The PDK used here is ASAP7 with modified .lib files: the timing, capacitance and power values were changed, while the .lef, .gds and wire RC files are unchanged. All results below are for the modified .lib, and differ from what the original PDK gives.

[config.mk]
export PLATFORM = asap7
export DESIGN_NAME = mem_arbiter
export DESIGN_NICKNAME = d
export VERILOG_FILES = /design/src/rtl/mem_arbiter.sv
export SDC_FILE = /design/constraint.sdc
export NUM_CORES = 1
export LEC_CHECK = 0
export ABC_AREA = 0
export BUFFER_PORTS_ARGS = -buffer_cell BUFx4_ASAP7_75t_R
export CAP_MARGIN = 30
export CORE_MARGIN = 1.5
export CORE_UTILIZATION = 52
export CORNER = TC
export CTS_CLUSTER_DIAMETER = 25
export DETAILED_ROUTE_END_ITERATION = 8
export GPL_ROUTABILITY_DRIVEN = 0
export PLACE_DENSITY = 0.82
export SYNTH_ARGS = -nofsm -noshare
export SYNTH_HDL_FRONTEND = slang
export SYNTH_SLANG_ARGS = --single-unit
export TC_NLDM_LIB_FILES = /design/modified/asap7sc7p5t_AO_RVT_TT_nldm_211120.lib /design/modified/asap7sc7p5t_INVBUF_RVT_TT_nldm_220122.lib /design/modified/asap7sc7p5t_OA_RVT_TT_nldm_211120.lib /design/modified/asap7sc7p5t_SIMPLE_RVT_TT_nldm_211120.lib /design/modified/asap7sc7p5t_SEQ_RVT_TT_nldm_220123.lib
[constraint.sdc]
# times in ps, capacitances in fF
create_clock -name clk_i -period 290 [get_ports clk_i]
set_input_delay 58 -clock clk_i [delete_from_list [all_inputs] [get_ports clk_i]]
set_output_delay 58 -clock clk_i [all_outputs]
set_load 10 [all_outputs]
[src/rtl/mem_arbiter.sv]
// Two-requester round-robin arbiter in front of a single busy/settle memory port.
// Define MEM_ARBITER_TIMEOUT_EN to build in the ISSUE/WAIT watchdog that ends a stalled access with err_o.
module mem_arbiter #(
  parameter int DATA_WIDTH     = 16,
  parameter int ADDR_WIDTH     = 10,
  parameter int SETTLE_CYCLES  = 3,
  parameter int TIMEOUT_CYCLES = 8000
) (
  input  logic                    clk_i,
  input  logic                    rst_ni,
  input  logic [1:0]              req_i,
  input  logic [1:0]              we_i,
  input  logic [2*ADDR_WIDTH-1:0] addr_i,
  input  logic [2*DATA_WIDTH-1:0] wdata_i,
  output logic [1:0]              gnt_o,
  output logic [1:0]              done_o,
  output logic [1:0]              err_o,
  output logic [DATA_WIDTH-1:0]   rdata_o,
  output logic                    mem_wr_o,
  output logic [ADDR_WIDTH-1:0]   mem_addr_o,
  output logic [DATA_WIDTH-1:0]   mem_data_o,
  input  logic                    mem_busy_i,
  input  logic [DATA_WIDTH-1:0]   mem_data_i
);

  typedef enum logic [2:0] {
    S_IDLE   = 3'd0,
    S_ISSUE  = 3'd1,
    S_WAIT   = 3'd2,
    S_SETTLE = 3'd3,
    S_DONE   = 3'd4
  } state_e;

  state_e                  state_q, state_d;
  logic                    rr_q, rr_d;       // 1: B is favoured on a tie
  logic                    win_q, win_d;     // 1: B owns the transaction
  logic                    we_q, we_d;
  logic [ADDR_WIDTH-1:0]   addr_q, addr_d;
  logic [DATA_WIDTH-1:0]   wdata_q, wdata_d;
  logic [DATA_WIDTH-1:0]   rdata_q, rdata_d;
  logic [1:0]              gnt_q, gnt_d;
  logic [1:0]              done_q, done_d;
  logic [1:0]              err_q, err_d;
  logic                    mem_wr_q, mem_wr_d;
  logic [7:0]              cnt_q, cnt_d;
  logic                    pick_b_s;
  logic                    tmo_s;
  logic [1:0]              win_oh_s;

`ifdef MEM_ARBITER_TIMEOUT_EN
  logic [15:0]             wdog_q, wdog_d;

  // Watchdog counts every cycle spent in ISSUE or WAIT and restarts elsewhere.
  always_comb begin
    wdog_d = 16'd0;
    if ((state_q == S_ISSUE) || (state_q == S_WAIT)) begin
      wdog_d = wdog_q + 16'd1;
    end else begin
      wdog_d = 16'd0;
    end
    tmo_s = (wdog_q == 16'(TIMEOUT_CYCLES));
  end

  // Watchdog counter register.
  always_ff @(posedge clk_i) begin
    if (!rst_ni) begin
      wdog_q <= 16'd0;
    end else begin
      wdog_q <= wdog_d;
    end
  end
`else
  logic unused_tmo_s;
  assign unused_tmo_s = ^16'(TIMEOUT_CYCLES);
  assign tmo_s        = 1'b0;
`endif

  assign pick_b_s = req_i[1] & (~req_i[0] | rr_q);
  assign win_oh_s = win_q ? 2'b10 : 2'b01;

  // Next-state, request latching and registered-output decode.
  always_comb begin
    state_d = state_q;
    rr_d    = rr_q;
    win_d   = win_q;
    we_d    = we_q;
    addr_d  = addr_q;
    wdata_d = wdata_q;
    rdata_d = rdata_q;
    cnt_d   = cnt_q;
    gnt_d   = 2'b00;
    done_d  = 2'b00;
    err_d   = 2'b00;
    case (state_q)
      S_IDLE: begin
        if (req_i != 2'b00) begin
          state_d = S_ISSUE;
          win_d   = pick_b_s;
          rr_d    = ~pick_b_s;
          we_d    = pick_b_s ? we_i[1] : we_i[0];
          addr_d  = pick_b_s ? addr_i[2*ADDR_WIDTH-1 -: ADDR_WIDTH] : addr_i[ADDR_WIDTH-1:0];
          wdata_d = pick_b_s ? wdata_i[2*DATA_WIDTH-1 -: DATA_WIDTH] : wdata_i[DATA_WIDTH-1:0];
          gnt_d   = pick_b_s ? 2'b10 : 2'b01;
        end else begin
          state_d = S_IDLE;
        end
      end
      S_ISSUE: begin
        if (tmo_s) begin
          state_d = S_DONE;
          err_d   = win_oh_s;
        end else if (mem_busy_i) begin
          state_d = S_WAIT;
        end else begin
          state_d = S_ISSUE;
        end
      end
      S_WAIT: begin
        if (tmo_s) begin
          state_d = S_DONE;
          err_d   = win_oh_s;
        end else if (!mem_busy_i) begin
          state_d = S_SETTLE;
          cnt_d   = 8'(SETTLE_CYCLES);
        end else begin
          state_d = S_WAIT;
        end
      end
      S_SETTLE: begin
        if (cnt_q == 8'd0) begin
          state_d = S_DONE;
          done_d  = win_oh_s;
          if (!we_q) begin
            rdata_d = mem_data_i;
          end else begin
            rdata_d = rdata_q;
          end
        end else begin
          cnt_d = cnt_q - 8'd1;
        end
      end
      S_DONE: begin
        state_d = S_IDLE;
      end
      default: begin
        state_d = S_IDLE;
      end
    endcase
    mem_wr_d = ((state_d == S_ISSUE) || (state_d == S_WAIT)) ? we_d : 1'b0;
  end

  // State and output registers.
  always_ff @(posedge clk_i) begin
    if (!rst_ni) begin
      state_q  <= S_IDLE;
      rr_q     <= 1'b0;
      win_q    <= 1'b0;
      we_q     <= 1'b0;
      addr_q   <= '0;
      wdata_q  <= '0;
      rdata_q  <= '0;
      cnt_q    <= 8'd0;
      gnt_q    <= 2'b00;
      done_q   <= 2'b00;
      err_q    <= 2'b00;
      mem_wr_q <= 1'b0;
    end else begin
      state_q  <= state_d;
      rr_q     <= rr_d;
      win_q    <= win_d;
      we_q     <= we_d;
      addr_q   <= addr_d;
      wdata_q  <= wdata_d;
      rdata_q  <= rdata_d;
      cnt_q    <= cnt_d;
      gnt_q    <= gnt_d;
      done_q   <= done_d;
      err_q    <= err_d;
      mem_wr_q <= mem_wr_d;
    end
  end

  assign gnt_o      = gnt_q;
  assign done_o     = done_q;
  assign err_o      = err_q;
  assign rdata_o    = rdata_q;
  assign mem_wr_o   = mem_wr_q;
  assign mem_addr_o = addr_q;
  assign mem_data_o = wdata_q;

endmodule

[asap7_excerpts/config.mk]
# From asap7/config.mk (excerpt)
# A value set with ?= is a default, which the design's own settings replace.
export DONT_USE_CELLS          = *x1p*_ASAP7* *xp*_ASAP7*
export DONT_USE_CELLS          += SDF* ICG*
export MIN_ROUTING_LAYER       ?= M2
export MIN_CLK_ROUTING_LAYER   ?= M4
export MAX_ROUTING_LAYER       ?= M7
[asap7_excerpts/tech.lef]
# From asap7/lef/asap7_tech_1x_201209.lef (excerpt)
LAYER M2
  TYPE ROUTING ;
  DIRECTION HORIZONTAL ;
  WIDTH 0.018 ;
  PITCH 0.045 0.036 ;
END M2
LAYER M3
  TYPE ROUTING ;
  DIRECTION VERTICAL ;
  PITCH 0.036 ;
  WIDTH 0.018 ;
END M3
LAYER M4
  TYPE ROUTING ;
  DIRECTION HORIZONTAL ;
  PITCH 0.048 ;
  WIDTH 0.024 ;
END M4
LAYER M5
  TYPE ROUTING ;
  DIRECTION VERTICAL ;
  PITCH 0.048 ;
  WIDTH 0.024 ;
END M5
LAYER M6
  TYPE ROUTING ;
  DIRECTION HORIZONTAL ;
  PITCH 0.064 ;
  WIDTH 0.032 ;
END M6
LAYER M7
  TYPE ROUTING ;
  DIRECTION VERTICAL ;
  PITCH 0.064 ;
  WIDTH 0.032 ;
  TYPE ROUTING ;
  DIRECTION VERTICAL ;
END M7
# From asap7/lef/asap7sc7p5t_28_R_1x_220121a.lef (excerpt)
SITE asap7sc7p5t
  CLASS CORE ;
  SIZE 0.054 BY 0.270 ;
END asap7sc7p5t
[asap7_excerpts/setRC.tcl]
# From asap7/setRC.tcl (excerpt)
# Resistance in kohm and capacitance in fF, per um of wire. Final timing uses extracted values instead.
set_layer_rc -layer M2 -resistance 4.62311E-02 -capacitance 1.84542E-01
set_layer_rc -layer M3 -resistance 3.63251E-02 -capacitance 1.53955E-01
set_layer_rc -layer M4 -resistance 2.03083E-02 -capacitance 1.89434E-01
set_layer_rc -layer M5 -resistance 1.93005E-02 -capacitance 1.71593E-01
set_layer_rc -layer M6 -resistance 1.18619E-02 -capacitance 1.76146E-01
set_layer_rc -layer M7 -resistance 1.25311E-02 -capacitance 1.47030E-01
set_wire_rc -signal -resistance 3.23151E-02 -capacitance 1.73323E-01
set_wire_rc -clock -resistance 5.13971E-02 -capacitance 1.44549E-01
[asap7_excerpts/modified/cells.lib]
/* Modified .lib (not the original ASAP7 values) */
/* Excerpt of the modified library that the flow read. Cells: for some kinds of gate, the type with
   the most total area after synthesis of run 1. It also covers part of the worst setup path after
   layout of run 1. Some of that path's arcs have their delay table, with only the index points near
   the path's slews and loads. Of an arc's conditions, only those that set its delay on the path are
   kept. The other tables are samples, cut to their first index points. All files have the units and
   conditions of the first. Everything else is left out. */
/* /design/modified/asap7sc7p5t_AO_RVT_TT_nldm_211120.lib (modified) */
library (asap7sc7p5t_AO_RVT_TT_nldm_211120) {
  delay_model : table_lookup;
  capacitive_load_unit (1,ff);
  leakage_power_unit : "1pW";
  time_unit : "1ps";
  voltage_unit : "1V";
  nom_voltage : 0.7;
  lu_table_template (delay_template_7x7_x1) {
    variable_1 : input_net_transition;
    variable_2 : total_output_net_capacitance;
  }
  power_lut_template (power_template_7x7_x1) {
    variable_1 : input_transition_time;
    variable_2 : total_output_net_capacitance;
  }
  cell (AO21x1_ASAP7_75t_R) {
    area : 0.08748;
    leakage_power () {
      value : 138.32;
    }
    pin (Y) {
      direction : output;
      function : "(A1 * A2) + (B)";
      timing () {
        related_pin : "A1";
        timing_sense : positive_unate;
        timing_type : combinational;
        cell_rise (delay_template_7x7_x1) {
          index_1 ("5, 10");
          index_2 ("0.72, 1.44");
          values ( \
            "20.8673, 24.9631", \
            "22.2539, 26.3476" \
          );
        }
      }
      internal_power () {
        related_pin : "B";
        when : "(!A1 * !A2)";
        rise_power (power_template_7x7_x1) {
          index_1 ("5, 10");
          index_2 ("0.72, 1.44, 2.88");
          values ( \
            "0.134426, 0.139818, 0.144232", \
            "0.128893, 0.13398, 0.138557" \
          );
        }
      }
    }
    pin (A1) {
      direction : input;
      capacitance : 0.494862;
    }
    pin (A2) {
      direction : input;
      capacitance : 0.507318;
    }
    pin (B) {
      direction : input;
      capacitance : 0.507956;
    }
  }
}
/* /design/modified/asap7sc7p5t_INVBUF_RVT_TT_nldm_220122.lib (modified) */
library (asap7sc7p5t_INVBUF_RVT_TT_nldm_211120) {
  lu_table_template (delay_template_7x7_x1) {
    variable_1 : input_net_transition;
    variable_2 : total_output_net_capacitance;
  }
  cell (BUFx2_ASAP7_75t_R) {
    area : 0.0729;
    leakage_power () {
      value : 199.182;
    }
    pin (Y) {
      direction : output;
      function : "A";
      timing () {
        related_pin : "A";
        timing_sense : positive_unate;
        timing_type : combinational;
        cell_rise (delay_template_7x7_x1) {
          index_1 ("5, 10");
          index_2 ("1.44, 2.88");
          values ( \
            "15.768, 18.8551", \
            "17.4231, 20.4454" \
          );
        }
      }
    }
    pin (A) {
      direction : input;
      capacitance : 0.534279;
    }
  }
  cell (INVx1_ASAP7_75t_R) {
    area : 0.04374;
    leakage_power () {
      value : 76.7382;
    }
    pin (Y) {
      direction : output;
      function : "!A";
      timing () {
        related_pin : "A";
        timing_sense : negative_unate;
        timing_type : combinational;
        cell_rise (delay_template_7x7_x1) {
          index_1 ("5, 10");
          index_2 ("0.72, 1.44, 2.88");
          values ( \
            "5.80201, 8.26665, 13.0834", \
            "7.30746, 9.75736, 14.5428" \
          );
        }
      }
    }
    pin (A) {
      direction : input;
      capacitance : 0.570334;
    }
  }
}
/* /design/modified/asap7sc7p5t_OA_RVT_TT_nldm_211120.lib (modified) */
library (asap7sc7p5t_OA_RVT_TT_nldm_211120) {
  lu_table_template (delay_template_7x7_x1) {
    variable_1 : input_net_transition;
    variable_2 : total_output_net_capacitance;
  }
  power_lut_template (power_template_7x7_x1) {
    variable_1 : input_transition_time;
    variable_2 : total_output_net_capacitance;
  }
  cell (OA211x2_ASAP7_75t_R) {
    area : 0.11664;
    leakage_power () {
      value : 183.797;
    }
    pin (Y) {
      direction : output;
      function : "(A1 * B * C) + (A2 * B * C)";
      timing () {
        related_pin : "B";
        timing_sense : positive_unate;
        timing_type : combinational;
        when : "(A1 * !A2 * C)";
        cell_rise (delay_template_7x7_x1) {
          index_1 ("10, 20");
          index_2 ("1.44, 2.88, 5.76");
          values ( \
            "23.0909, 26.4873, 32.1637", \
            "25.0521, 28.4469, 34.1177" \
          );
        }
      }
      internal_power () {
        related_pin : "C";
        when : "(!A1 * A2 * B)";
        rise_power (power_template_7x7_x1) {
          index_1 ("5, 10, 20");
          index_2 ("1.44, 2.88, 5.76");
          values ( \
            "0.213468, 0.220479, 0.229438", \
            "0.211232, 0.218402, 0.227976", \
            "0.209639, 0.216259, 0.225258" \
          );
        }
      }
    }
    pin (A1) {
      direction : input;
      capacitance : 0.390474;
    }
    pin (A2) {
      direction : input;
      capacitance : 0.413526;
    }
    pin (B) {
      direction : input;
      capacitance : 0.31505;
    }
    pin (C) {
      direction : input;
      capacitance : 0.323563;
    }
  }
}
/* /design/modified/asap7sc7p5t_SIMPLE_RVT_TT_nldm_211120.lib (modified) */
library (asap7sc7p5t_SIMPLE_RVT_TT_nldm_211120) {
  lu_table_template (delay_template_7x7_x1) {
    variable_1 : input_net_transition;
    variable_2 : total_output_net_capacitance;
  }
  cell (AND3x1_ASAP7_75t_R) {
    area : 0.08748;
    leakage_power () {
      value : 114.866;
    }
    pin (Y) {
      direction : output;
      function : "(A * B * C)";
    }
    pin (A) {
      direction : input;
      capacitance : 0.507189;
    }
    pin (B) {
      direction : input;
      capacitance : 0.475593;
    }
    pin (C) {
      direction : input;
      capacitance : 0.474969;
    }
  }
  cell (AND5x2_ASAP7_75t_R) {
    area : 0.2916;
    pin (Y) {
      direction : output;
      function : "(A * B * C * D * E)";
      timing () {
        related_pin : "D";
        timing_sense : positive_unate;
        timing_type : combinational;
        cell_rise (delay_template_7x7_x1) {
          index_1 ("10, 20, 40");
          index_2 ("5.76, 11.52");
          values ( \
            "60.7279, 76.4784", \
            "63.3763, 79.1188", \
            "67.6445, 83.3954" \
          );
        }
      }
      timing () {
        related_pin : "E";
        timing_sense : positive_unate;
        timing_type : combinational;
        cell_rise (delay_template_7x7_x1) {
          index_1 ("10, 20, 40, 80");
          index_2 ("5.76, 11.52, 23.04");
          values ( \
            "60.9805, 76.7302, 105.239", \
            "63.2506, 79.0013, 107.518", \
            "66.8792, 82.6205, 111.132", \
            "72.1732, 88.0796, 116.735" \
          );
        }
      }
    }
    pin (A) {
      direction : input;
      capacitance : 0.857777;
    }
    pin (B) {
      direction : input;
      capacitance : 0.816115;
    }
    pin (C) {
      direction : input;
      capacitance : 0.840923;
    }
    pin (D) {
      direction : input;
      capacitance : 0.814951;
    }
    pin (E) {
      direction : input;
      capacitance : 0.804043;
    }
  }
  cell (NAND2x1_ASAP7_75t_R) {
    area : 0.08748;
    leakage_power () {
      value : 111.307;
    }
    pin (Y) {
      direction : output;
      function : "(!A) + (!B)";
      timing () {
        related_pin : "A";
        timing_sense : negative_unate;
        timing_type : combinational;
        cell_rise (delay_template_7x7_x1) {
          index_1 ("5, 10, 20");
          index_2 ("0.72, 1.44, 2.88");
          values ( \
            "12.3487, 15.8761, 22.7561", \
            "14.3901, 18.0333, 24.8903", \
            "18.7433, 22.3179, 29.2598" \
          );
        }
      }
    }
    pin (A) {
      direction : input;
      capacitance : 0.871361;
    }
    pin (B) {
      direction : input;
      capacitance : 0.871491;
    }
  }
  cell (NOR2x1_ASAP7_75t_R) {
    area : 0.08748;
    leakage_power () {
      value : 98.4754;
    }
    pin (Y) {
      direction : output;
      function : "(!A * !B)";
      timing () {
        related_pin : "A";
        timing_sense : negative_unate;
        timing_type : combinational;
        cell_rise (delay_template_7x7_x1) {
          index_1 ("5, 10, 20");
          index_2 ("0.72, 1.44, 2.88");
          values ( \
            "11.4902, 14.9637, 21.8065", \
            "13.3517, 16.8526, 23.731", \
            "16.3073, 20.2029, 27.1182" \
          );
        }
      }
    }
    pin (A) {
      direction : input;
      capacitance : 0.941278;
    }
    pin (B) {
      direction : input;
      capacitance : 0.956149;
    }
  }
  cell (OR2x2_ASAP7_75t_R) {
    area : 0.08748;
    leakage_power () {
      value : 238.796;
    }
    pin (Y) {
      direction : output;
      function : "(A) + (B)";
    }
    pin (A) {
      direction : input;
      capacitance : 0.415508;
    }
    pin (B) {
      direction : input;
      capacitance : 0.427026;
    }
  }
  cell (OR2x4_ASAP7_75t_R) {
    area : 0.11664;
    pin (Y) {
      direction : output;
      function : "(A) + (B)";
      timing () {
        related_pin : "B";
        timing_sense : positive_unate;
        timing_type : combinational;
        cell_rise (delay_template_7x7_x1) {
          index_1 ("40, 80, 160");
          index_2 ("2.88, 5.76, 11.52");
          values ( \
            "47.0609, 51.9783, 60.4829", \
            "60.2869, 65.4963, 74.1959", \
            "78.3962, 83.9106, 92.9848" \
          );
        }
      }
    }
    pin (A) {
      direction : input;
      capacitance : 0.414446;
    }
    pin (B) {
      direction : input;
      capacitance : 0.426361;
    }
  }
  cell (TIELOx1_ASAP7_75t_R) {
    area : 0.04374;
    leakage_power () {
      value : 2.54961;
    }
    pin (L) {
      direction : output;
      function : "0";
    }
  }
}
/* /design/modified/asap7sc7p5t_SEQ_RVT_TT_nldm_220123.lib (modified) */
library (asap7sc7p5t_SEQ_RVT_TT_nldm_220123) {
  lu_table_template (delay_template_7x7) {
    variable_1 : input_net_transition;
    variable_2 : total_output_net_capacitance;
  }
  power_lut_template (passive_power_template_7x1) {
    variable_1 : input_transition_time;
  }
  cell (DFFHQNx1_ASAP7_75t_R) {
    area : 0.2916;
    leakage_power () {
      value : 450.285;
    }
    pin (QN) {
      direction : output;
      function : "IQN";
      timing () {
        related_pin : "CLK";
        timing_sense : non_unate;
        timing_type : rising_edge;
        cell_rise (delay_template_7x7) {
          index_1 ("10, 20, 40");
          index_2 ("1.44, 2.88");
          values ( \
            "48.1407, 55.285", \
            "51.0745, 58.2179", \
            "55.9372, 63.0858" \
          );
        }
      }
    }
    pin (CLK) {
      direction : input;
      capacitance : 0.427262;
      internal_power () {
        when : "(!D * !QN)";
        fall_power (passive_power_template_7x1) {
          index_1 ("5, 10");
          values ( \
            "0.728773, 0.724414" \
          );
        }
      }
    }
    pin (D) {
      direction : input;
      capacitance : 0.50294;
    }
    ff (IQN,IQNN) {
      clocked_on : "CLK";
      next_state : "!D";
    }
  }
}
Results with the modified .lib:
# --- Cells and area after synthesis of run 1, for the excerpt's cell types ---
synth_cell_usage:
  columns: ["cell_type", "count", "total_area_um2"]
  rows:
  - ["DFFHQNx1", 61, 17.788]
  - ["OA211x2", 47, 5.482]
  - ["AO21x1", 53, 4.636]
  - ["BUFx2", 61, 4.447]
  - ["AND3x1", 40, 3.499]
  - ["INVx1", 59, 2.581]
  - ["OR2x2", 10, 0.875]
  - ["NAND2x1", 8, 0.700]
  - ["OR2x4", 6, 0.700]
  - ["AND5x2", 2, 0.583]
  - ["NOR2x1", 2, 0.175]
  - ["TIELOx1", 1, 0.044]
  - ["types not in the excerpt (19)", 54, 6.532]
  - ["total", 404, 48.041]

# --- Cell delays on the worst setup path of the routed design of run 1 ---
# Extracted parasitics: loads include the wires, and delays are computed at the effective capacitance, not at the whole load.
layout_path_start:
  path_type: "reg2reg"
  launch_clk_at_ps: 56.4
layout_path_arcs:
  columns: ["cell_type", "arc", "edge_in_out", "wire_delay_in_ps", "input_slew_ps", "fanout", "load_cap_fF", "arc_delay_ps"]
  rows:
  - ["DFFHQNx1", "CLK -> QN", "rise -> rise", 0.0, 29.9, 4, 2.86, 60.4]
  - ["AND5x2", "E -> Y", "rise -> rise", 0.2, 33.5, 2, 1.72, 54.6]
  - ["AND5x2", "D -> Y", "rise -> rise", 0.2, 21.4, 16, 8.61, 71.0]
  - ["OR2x4", "B -> Y", "rise -> rise", 1.1, 59.5, 1, 0.51, 49.4]
  - ["OA211x2", "B -> Y", "rise -> rise", 0.0, 13.6, 1, 0.76, 22.2]
layout_capture:
  t_arrival_ps: 315.5
  required_time_ps: 335.4
  path_slack_ps: 19.9

Results with the modified .lib:
==> impl_metrics.py, run 1 <==
metrics = {
    "outcome": {
        "status": "finished clean",
    },
    "placement": {
        "post-place-ws_ps": 21.1,
        "dp.cells": 537,
        "place_hpwl_um": 805,
        "io_buffers": 121,
    },
    "routing": {
        "route.detailed.drc": 0,
        "wl_um": 1060,
        "drt_first_pass_iters": 4,
        "wl_per_cell_um": 1.91,
        "viasPerCell": 6.64,
        "drtIter0Drc": 62,
        "vias": 3670,
        "detail-route-antenna-nets": 0,
    },
    "yosys": {
        "avgSynthCellArea_um2": 0.119,
        "yosysTopAreaCellShare_pct": 37.0,
        "synth_commonest_cells": "61 x BUFx2, 61 x DFFHQNx1, 59 x INVx1",
        "synth_area_um2": 48.0,
        "synth-async-reset-ratio_pct": 0,
        "yosysWarnings": 1,
        "ys_seq_elements": 61,
        "synth_cells": 404,
        "synth_ff_type": "DFFHQNx1",
        "ys_seq_area_share_pct": 37.0,
        "ys_top_cells_by_area": "DFFHQNx1 37%, OA211x2 11%, AO21x1 9.7%",
        "synth_top_cell_by_area": "DFFHQNx1",
        "ys_types": 31,
    },
    "floorplanning": {
        "ios": 124,
        "fp.coreArea_um2": 90.3,
        "start_util_pct": 53.2,
        "die_x_um": 12.6,
        "die_area_um2": 159,
        "rows": 35,
        "dieHeight_um": 12.6,
    },
    "setup_path": {
        "required_ps": 335,
        "crit_fanout": 16,
        "critPathMostFrequentCell": "AND5x2",
        "crit_path_max_incr_delay_ps": 71,
        "worstSetupPathType": "flip-flop to flip-flop",
        "startpoint_type": "flip-flop",
        "cp-end-kind": "flip-flop",
        "critical_path_arrival_ps": 316,
        "cpMaxStageDelayCell": "AND5x2",
        "crit_chain": "AND5x2 > AND5x2 > OR2x4 > OA211x2",
    },
    "cells_and_area": {
        "final_util_pct": 65.4,
        "diodes": 0,
        "area_growth_pct": 23.0,
        "instances_no_fill": 553,
        "nNetsFinal": 553,
        "layout-drive-gt1-share_pct": 48.7,
    },
    "timing": {
        "finalSetupViolations": 0,
        "post-route-period-util_pct": 93.1,
        "drv_slew": 0,
        "fin_tns_setup_ps": 0,
        "hold_violations": 0,
        "setup_ws_ps": 19.9,
        "tightestPinTransition_ps": 109,
        "period_minus_slack_ps": 270,
        "finClkSkew_ps": 5.38,
        "rsz0062_at_grt": "false",
        "clock.fmax_mhz": 3700,
        "max_slew_margin_pct": 65.9,
        "hold_slack_ps": 30.0,
    },
    "pwr": {
        "powerDensity_nw_per_um2": 13700,
        "leakage_nw": 88.3,
        "vdd_drop_max_mv": 3.88,
    },
    "clock_network": {
        "hold_buffers": 0,
        "clk_path_buf_depth": 2,
        "path_clk_slew_ps": 30,
        "clkLatencyLatePin_ps": 56,
        "cts_tree": "built",
        "numCtsBuffers": 9,
        "cts-root-buf": "BUFx2",
        "cts.sinks": 61,
        "cts-resized-gates": 0,
        "postCtsSetupBuffers": 0,
        "htreeDepth": 3,
    },
    "hold_path": {
        "worstHoldPathType": "input pin to flip-flop",
    },
    "global_route": {
        "first_global_vias": 3512,
        "overflow": 0,
        "grt_pass1_wl_um": 1680,
        "grt_util_all_layers_pct": 8.00,
        "grt_max_degree": 62,
    },
    "job": {
        "maxCapViolCount": 0,
    },
}
-- report_power, final --
part / switching (mW) / internal [mW]
combinational: 0.144 / 0.138
clock: 0.0912 / 0.0696
sequential: 0.00764 / 0.359
total: 0.242 / 0.566
-- final cells by class --
type	instances	area (um^2)
multi-input combinational	207	21.2
tie	2	0.0875
clock buffer	12	1.08
clock inverter	4	0.379
inverter	59	2.58
tap	70	2.04
sequential	61	17.8
fill	470	31.2
timing repair buffer	138	13.9
-- layer usage --
| layer | vias up | routed length [um] | track usage [%] |
|---|---|---|---|
| M1 | 1477 | - | - |
| M2 | 1837 | 363 | 15.3 |
| M3 | 279 | 467 | 15.0 |
| M4 | 77 | 163 | 5.75 |
| M5 | 0 | 62 | 3.41 |
| M6 | 0 | 0 | 0 |
| M7 | - | 0 | 0 |
-- layout by cell type, fill, tap and decap left out --
cell,n
DFFHQNx1,61
INVx4,1
BUFx8,2
AND2x2,5
BUFx2,10
BUFx4,121
AO32x1,1
NAND2x1,8
OR3x1,3
OR5x1,1
INVx5,1
AND3x1,40
OR4x1,2
AND5x2,2
BUFx6f,1
AND5x1,1
OA21x2,7
OR2x4,6
INVx6,1
OR4x2,1
OA211x2,47
OA221x2,1
AOI211x1,1
AND4x2,1
NAND3x1,2
INVx1,59
AND4x1,7
TIELOx1,2
AO21x1,53
BUFx3,16
OAI21x1,3
NOR2x1,2
AO221x1,1
AOI221x1,1
AO211x2,1
INVx3,1
OR2x2,10
-- cells by family after synthesis --
kind of cell           synth area share, %
AO/OA/AOI/OAI                         25.6
buffers and inverters                 18.7
flip-flops                            37.0
other                               0.0910
AND/OR/NAND/NOR                       18.6
-- critical path: cells and delay by family (launching register included) --
kind,cells,cell delay (ps)
AND/OR/NAND/NOR,3,175
AO/OA/AOI/OAI,1,22
flip-flops,1,60
-- final timing paths --
| path | startpoint | to | slack [ps] | depth (start not counted) |
|---|---|---|---|---|
| hold reg to reg | win_q | done_o[0] | 51 | 1 |
| setup / recovery | cnt_q[2] | rdata_o[3] | 20 | 4 |
| setup reg to reg | cnt_q[2] | rdata_o[3] | 20 | 4 |
| hold / removal | mem_data_i[13] | rdata_o[13] | 30 | 2 |
-- through the flow --
step,cell area [um^2],power [mW]
global route,59.1,0.828
global placement,57.6,0.660
finish,59.1,0.809
floorplan,48.1,0.606
detailed placement,57.6,0.662
CTS,59.1,0.810
-- flip-flops by register name (all words and copies together), names as in the netlist, 2 cells and up --
signal      flops
done_o          2
gnt_o           2
cnt_q           8
mem_addr_o     10
mem_data_o     16
state_q         3
rdata_o        16
Power figures use the tool's default switching activity.
==> run 2: changes to the inputs <==
--- a/config.mk
+++ b/config.mk
@@ -9,12 +9,14 @@
 export BUFFER_PORTS_ARGS = -buffer_cell BUFx4_ASAP7_75t_R
 export CAP_MARGIN = 30
 export CORE_MARGIN = 1.5
-export CORE_UTILIZATION = 52
+export CORE_UTILIZATION = 53
 export CORNER = TC
+export CTS_BUF_LIST = BUFx2_ASAP7_75t_R BUFx4_ASAP7_75t_R BUFx8_ASAP7_75t_R
 export CTS_CLUSTER_DIAMETER = 25
 export DETAILED_ROUTE_END_ITERATION = 8
 export GPL_ROUTABILITY_DRIVEN = 0
-export PLACE_DENSITY = 0.82
+export PLACE_DENSITY = 0.83
+export REMOVE_ABC_BUFFERS = 1
 export SYNTH_ARGS = -nofsm -noshare
 export SYNTH_HDL_FRONTEND = slang
 export SYNTH_SLANG_ARGS = --single-unit
Results with the modified .lib:
==> run 2 against run 1 <==
Global-route usage is 0.41 points higher. Wire length is 0.38% higher. Flip-flop and latch count stayed put. Hold slack better by 2.4 ps. Highest routed layer unchanged. Critical endpoint unchanged. Non-clock buffer count is 3 lower. Critical path depth stayed put.
==> impl_metrics.py, run 2 (synthesized netlist as in run 1, its figures left out) <==
metrics = {
    "outcome": {
        "status": "finished clean",
    },
    "clock_network": {
        "cts_tree": "built",
        "cts-resized-gates": 0,
        "clk_path_buf_depth": 2,
        "numCtsBuffers": 9,
        "cts.sinks": 61,
        "cts-root-buf": "BUFx2",
        "hold_buffers": 0,
        "htreeDepth": 3,
        "clkLatencyLatePin_ps": 55,
        "path_clk_slew_ps": 27,
        "postCtsSetupBuffers": 0,
    },
    "pwr": {
        "clockPowerShare_pct": 16.2,
        "pwr-share-comb_pct": 36.3,
        "powerDensity_nw_per_um2": 13200,
        "intPower_mw": 0.538,
        "switching_share_pct": 30.3,
        "leakage_nw": 86.6,
        "seqPwrFrac_pct": 47.5,
        "p_switching_mw": 0.234,
        "vdd_drop_max_mv": 3.74,
    },
    "setup_path": {
        "crit_fanout": 16,
        "crit_path_start": "cnt_q[2]",
        "worstSetupPathType": "flip-flop to flip-flop",
        "crit_path_max_incr_delay_ps": 66,
        "r2r-end": "rdata_o[3]",
        "cp_top_family": "simple AND/OR/NAND/NOR gates",
        "reg2regPathDepth": 4,
        "critPathBufInv": 0,
        "reg2reg_from": "cnt_q[2]",
        "cp-end-kind": "flip-flop",
        "required_ps": 333,
        "ff2ff_setup_slack_ps": 16,
        "cpMaxStageDelayCell": "AND5x2",
        "crit_chain": "AND5x2 > AND5x2 > OR2x4 > OA211x2",
        "startpoint_type": "flip-flop",
        "critical_path_arrival_ps": 317,
        "critPathMostFrequentCell": "AND5x2",
    },
    "timing": {
        "period_minus_slack_ps": 274,
        "tightestPinTransition_ps": 110,
        "clock.fmax_mhz": 3650,
        "hold_slack_ps": 32.3,
        "rsz0062_at_grt": "false",
        "drv_slew": 0,
        "max_slew_margin_pct": 65.5,
        "finClkSkew_ps": 5.10,
        "hold_violations": 0,
        "fin_tns_setup_ps": 0,
        "post-route-period-util_pct": 94.4,
        "finalSetupViolations": 0,
    },
    "global_route": {
        "grt_pass1_wl_um": 1690,
        "grt_max_degree": 62,
        "overflow": 0,
        "grt_util_all_layers_pct": 8.41,
        "first_global_vias": 3514,
    },
    "routing": {
        "viasPerCell": 6.61,
        "detail-route-antenna-nets": 0,
        "vias": 3615,
        "drt_first_pass_iters": 4,
        "route.detailed.drc": 0,
        "wl_um": 1060,
        "wl_per_cell_um": 1.94,
        "drtIter0Drc": 96,
    },
    "cells_and_area": {
        "nNetsFinal": 550,
        "diodes": 0,
        "layout_commonest_cell": "BUFx4",
        "design_area_um2": 58.4,
        "area_growth_pct": 21.5,
        "mostFrequentLayoutCells": "121 x BUFx4, 61 x DFFHQNx1, 59 x INVx1",
        "layout-drive-gt1-share_pct": 48.2,
        "final_util_pct": 66.9,
    },
    "floorplanning": {
        "fp.coreArea_um2": 87.2,
        "rows": 34,
        "die_area_um2": 157,
        "start_util_pct": 55.1,
        "dieHeight_um": 12.5,
        "die_x_um": 12.5,
        "ios": 124,
    },
    "placement": {
        "place_area_um2": 57.3,
        "io_buffers": 121,
        "place_hpwl_um": 831,
    },
    "hold_path": {
        "holdPathStages": 2,
        "hold_end": "rdata_o[13]",
        "min_from": "mem_data_i[13]",
        "worstHoldPathType": "input pin to flip-flop",
    },
    "job": {
        "maxCapViolCount": 0,
    },
}
run 2: how the worst max path moves through the flow:
| stage | endpoint | slack [ps] | depth (start not counted) |
|---|---|---|---|
| after floorplan | mem_wr_o | -60 | 4 |
| after global placement | rdata_o[1] | 15 | 4 |
| after detailed placement | rdata_o[1] | 9 | 4 |
| after CTS | rdata_o[3] | 9 | 4 |
| after global routing | rdata_o[3] | 8 | 4 |
| final | rdata_o[3] | 16 | 4 |
run 2: metal layers:
metal  wire length (um)  up-vias  GRT usage [%]
M1                    -     1470              -
M2                  385     1839           17.9
M3                  412      255           13.9
M4                  197       51           6.61
M5                   65        0           3.60
M6                    0        0              0
M7                    0        -              0
run 2: worst register-to-register path, stage delays in order, from the launching register on:
cell and delay [ps]:
DFFHQNx1 61, AND5x2 62, AND5x2 67, OR2x4 51, OA211x2 22
run 2: cell type report:
type | count | area, um^2
Fill cell | 483 | 28.9
Multi-Input combinational cell | 207 | 21.2
Sequential cell | 61 | 17.8
Timing Repair Buffer | 135 | 13.6
Inverter | 59 | 2.58
Tap cell | 68 | 1.98
Clock buffer | 10 | 0.729
Clock inverter | 5 | 0.335
Tie cell | 2 | 0.0875
run 2: metrics by stage:
stage	std cells	power, mW	setup slack [ps]
after CTS	547	0.775	8.70
after floorplan	329	0.569	-60.0
final	547	0.772	16.2
after global routing	547	0.795	8.38
after global placement	532	0.659	14.8
after detailed placement	532	0.661	9.00
run 2: power groups by stage:
stage	clock, mW	sequential [mW]	combinational [mW]
finish	0.125	0.366	0.280
floorplan	0	0.383	0.186
global route	0.137	0.367	0.291
global placement	0	0.380	0.279
CTS	0.127	0.367	0.281
detailed placement	0	0.380	0.281
==> run 3: changes to the inputs <==
--- a/config.mk
+++ b/config.mk
@@ -5,17 +5,17 @@
 export SDC_FILE = /design/constraint.sdc
 export NUM_CORES = 1
 export LEC_CHECK = 0
-export ABC_AREA = 0
+export ABC_AREA = 1
 export BUFFER_PORTS_ARGS = -buffer_cell BUFx4_ASAP7_75t_R
 export CAP_MARGIN = 30
 export CORE_MARGIN = 1.5
-export CORE_UTILIZATION = 53
+export CORE_UTILIZATION = 55
 export CORNER = TC
 export CTS_BUF_LIST = BUFx2_ASAP7_75t_R BUFx4_ASAP7_75t_R BUFx8_ASAP7_75t_R
-export CTS_CLUSTER_DIAMETER = 25
+export CTS_CLUSTER_DIAMETER = 30
 export DETAILED_ROUTE_END_ITERATION = 8
 export GPL_ROUTABILITY_DRIVEN = 0
-export PLACE_DENSITY = 0.83
+export PLACE_DENSITY = 0.84
 export REMOVE_ABC_BUFFERS = 1
 export SYNTH_ARGS = -nofsm -noshare
 export SYNTH_HDL_FRONTEND = slang
Results with the modified .lib:
==> run 3 against run 2 <==
Wire length shrank 0.66%. Clock-buffer cell count grew 1. First-iteration DRC count shrank 31%. Combinational power is essentially flat. Largest cell class unchanged. Clock skew grew 0.14 ps. Total power grew 1.2%. Fmax grew 2.0%. Highest routed layer unchanged.
==> impl_metrics.py, run 3 <==
metrics = {
    "setup_path": {
        "reg2regPathDepth": 7,
        "worstSetupPathType": "flip-flop to flip-flop",
        "crit_chain": "NAND2x2 > NOR2x1 > INVx2 > BUFx6f > NAND2x1 > OAI21x1 > OA21x2",
        "ff2ff_setup_slack_ps": 22,
        "r2r-end": "mem_data_o[9]",
        "crit_path_max_incr_delay_ps": 67,
        "critical_path_arrival_ps": 311,
        "critPathBufInv": 2,
        "crit_fanout": 15,
        "cp_top_family": "simple AND/OR/NAND/NOR gates",
        "startpoint_type": "flip-flop",
        "reg2reg_from": "state_q[0]",
        "cpMaxStageDelayCell": "DFFHQNx1",
        "required_ps": 333,
        "cp-end-kind": "flip-flop",
    },
    "yosys": {
        "avgSynthCellArea_um2": 0.117,
        "synth_ff_type": "DFFHQNx1",
        "synth_cells": 462,
        "synth_commonest_cells": "124 x INVx1, 64 x NAND2x1, 61 x DFFHQNx1",
        "synth.most_common_cell": "INVx1",
        "yosys.area_share.simple_pct": 30.0,
        "synth_top_cell_by_area": "DFFHQNx1",
        "synth_comb_area_leader": "simple AND/OR/NAND/NOR gates",
        "yosysTopAreaCellShare_pct": 32.8,
        "yosysWarnings": 1,
        "ys_seq_area_share_pct": 32.8,
        "ys_top_cells_by_area": "DFFHQNx1 33%, OAI21x1 12%, NAND2x1 10%",
        "synthXorXnorAreaFrac_pct": 0.296,
        "synth_area_um2": 54.2,
        "ys_types": 26,
        "synth-async-reset-ratio_pct": 0,
        "ys_seq_elements": 61,
        "synth-compound-area-share_pct": 23.0,
        "synthAdderAreaFrac_pct": 0,
    },
    "cells_and_area": {
        "area_growth_pct": 28.0,
        "nNetsFinal": 660,
        "multi_input_area_um2": 28.9,
        "layout-drive-gt1-share_pct": 37.3,
        "layout_commonest_cell": "INVx1",
        "diodes": 0,
        "nFillCells": 484,
        "seq_area_um2": 17.8,
        "mostFrequentLayoutCells": "124 x INVx1, 121 x BUFx4, 64 x NAND2x1",
    },
    "floorplanning": {
        "die_area_um2": 167,
        "rows": 36,
        "dieHeight_um": 12.9,
        "start_util_pct": 56.4,
        "die_x_um": 12.9,
        "fp.coreArea_um2": 96.1,
        "ios": 124,
    },
    "global_route": {
        "grt_pass1_wl_um": 1750,
        "grt_max_degree": 31,
        "grt_util_all_layers_pct": 8.09,
        "first_global_vias": 3917,
        "overflow": 0,
    },
    "pwr": {
        "powerDensity_nw_per_um2": 11300,
        "vdd_drop_max_mv": 3.65,
        "leakage_nw": 98.3,
        "fin_total_pwr_mw": 0.781,
    },
    "timing": {
        "finClkSkew_ps": 5.24,
        "post-route-period-util_pct": 92.6,
        "drv_slew": 0,
        "hold_violations": 0,
        "clock.fmax_mhz": 3720,
        "max_slew_margin_pct": 78.2,
        "tightestPinTransition_ps": 69.8,
        "fin_tns_setup_ps": 0,
        "rsz0062_at_grt": "false",
        "finalSetupViolations": 0,
        "hold_slack_ps": 29.9,
        "period_minus_slack_ps": 268,
    },
    "clock_network": {
        "htreeDepth": 3,
        "cts.sinks": 61,
        "cts-resized-gates": 0,
        "cts_tree": "built",
        "numCtsBuffers": 9,
        "postCtsSetupBuffers": 0,
        "clkLatencyLatePin_ps": 55,
        "clk_path_buf_depth": 2,
        "hold_buffers": 0,
        "path_clk_slew_ps": 27,
        "cts-root-buf": "BUFx2",
    },
    "hold_path": {
        "worstHoldPathType": "input pin to flip-flop",
        "holdPathStages": 3,
        "hold_end": "mem_data_o[6]",
        "min_from": "wdata_i[6]",
    },
    "routing": {
        "vias": 3841,
        "detail-route-antenna-nets": 0,
        "drtIter0Drc": 66,
        "viasPerCell": 5.80,
        "wl_m2_um": 337,
        "dr.max_layer_used": "M5",
        "drt_first_pass_iters": 3,
        "route.detailed.drc": 0,
        "m3_length_um": 493,
        "wl_per_cell_um": 1.59,
        "wl_um": 1050,
        "m4_length_um": 156,
    },
    "placement": {
        "place_hpwl_um": 879,
        "io_buffers": 121,
    },
    "outcome": {
        "status": "finished clean",
    },
    "job": {
        "maxCapViolCount": 0,
    },
}
-- run 3: changes by cell type after synthesis, moves of 16 or more --
cell,previous run,this run
INVx1,59,124
NAND2x1,8,64
OAI21x1,3,54
AO21x1,53,8
BUFx2,61,16
OA211x2,47,2
AND3x1,40,1
NAND2x2,0,21
NOR2x2,0,18
AOI21x1,0,17
NOR3x1,0,16
-- run 3: cell families (layout without fill, tap and decap cells) --
logic type             Yosys count  after routing
buffers and inverters          149            276
AND/OR/NAND/NOR                141            141
AO/OA/AOI/OAI                  109            109
flip-flops                      61             61
other                            1              2
XOR/XNOR                         1              1
-- run 3: worst max path at each step --
| stage | endpoint | cells after the start | startpoint | slack [ps] |
|---|---|---|---|---|
| floorplan | mem_data_o[6] | 6 | state_q[0] | -73 |
| global placement | mem_data_o[14] | 7 | state_q[0] | 32 |
| detailed placement | mem_data_o[14] | 7 | state_q[0] | 27 |
| CTS | mem_data_o[10] | 7 | state_q[0] | 24 |
| global route | mem_data_o[9] | 7 | state_q[0] | 9 |
| finish | mem_data_o[9] | 7 | state_q[0] | 22 |
-- run 3: power by group --
part / internal [mW] / switching (mW) / total (mW)
registers: 0.357 / 0.0107 / 0.367
clock network: 0.0461 / 0.0848 / 0.131
logic: 0.114 / 0.169 / 0.283
-- run 3: area by class of cell --
class                           count  share of cell area (%)
Tie cell                            2                   0.126
Timing Repair Buffer              134                    20.0
Clock inverter                      5                   0.463
Tap cell                           72                    3.03
Inverter                          126                    7.99
Sequential cell                    61                    25.7
Clock buffer                       11                    1.16
Multi-Input combinational cell    251                    41.6
-- run 3: metrics by stage --
step,worst slack [ps],instances,util [%],area [um^2]
floorplan,-72.8,440,-,52.3
global placement,31.9,646,71.0,68.2
detailed placement,27.1,646,71.0,68.2
CTS,24.0,662,72.2,69.3
global route,9.31,662,72.2,69.3
finish,21.5,662,72.2,69.3
-- run 3: layer usage --
layer / vias up / global-route usage, %
M1: 1620 / -
M4: 81 / 5.53
M5: 0 / 3.35
M6: 0 / 0
M7: - / 0
M3: 242 / 15.7
M2: 1898 / 15.3
-- run 3: tightest hold or removal path: cells and delay by family --
family,cells,cell delay (ps)
AOI/OAI and AO/OA,1,6
and+or+nand+nor,1,14
buffers and inverters,1,20
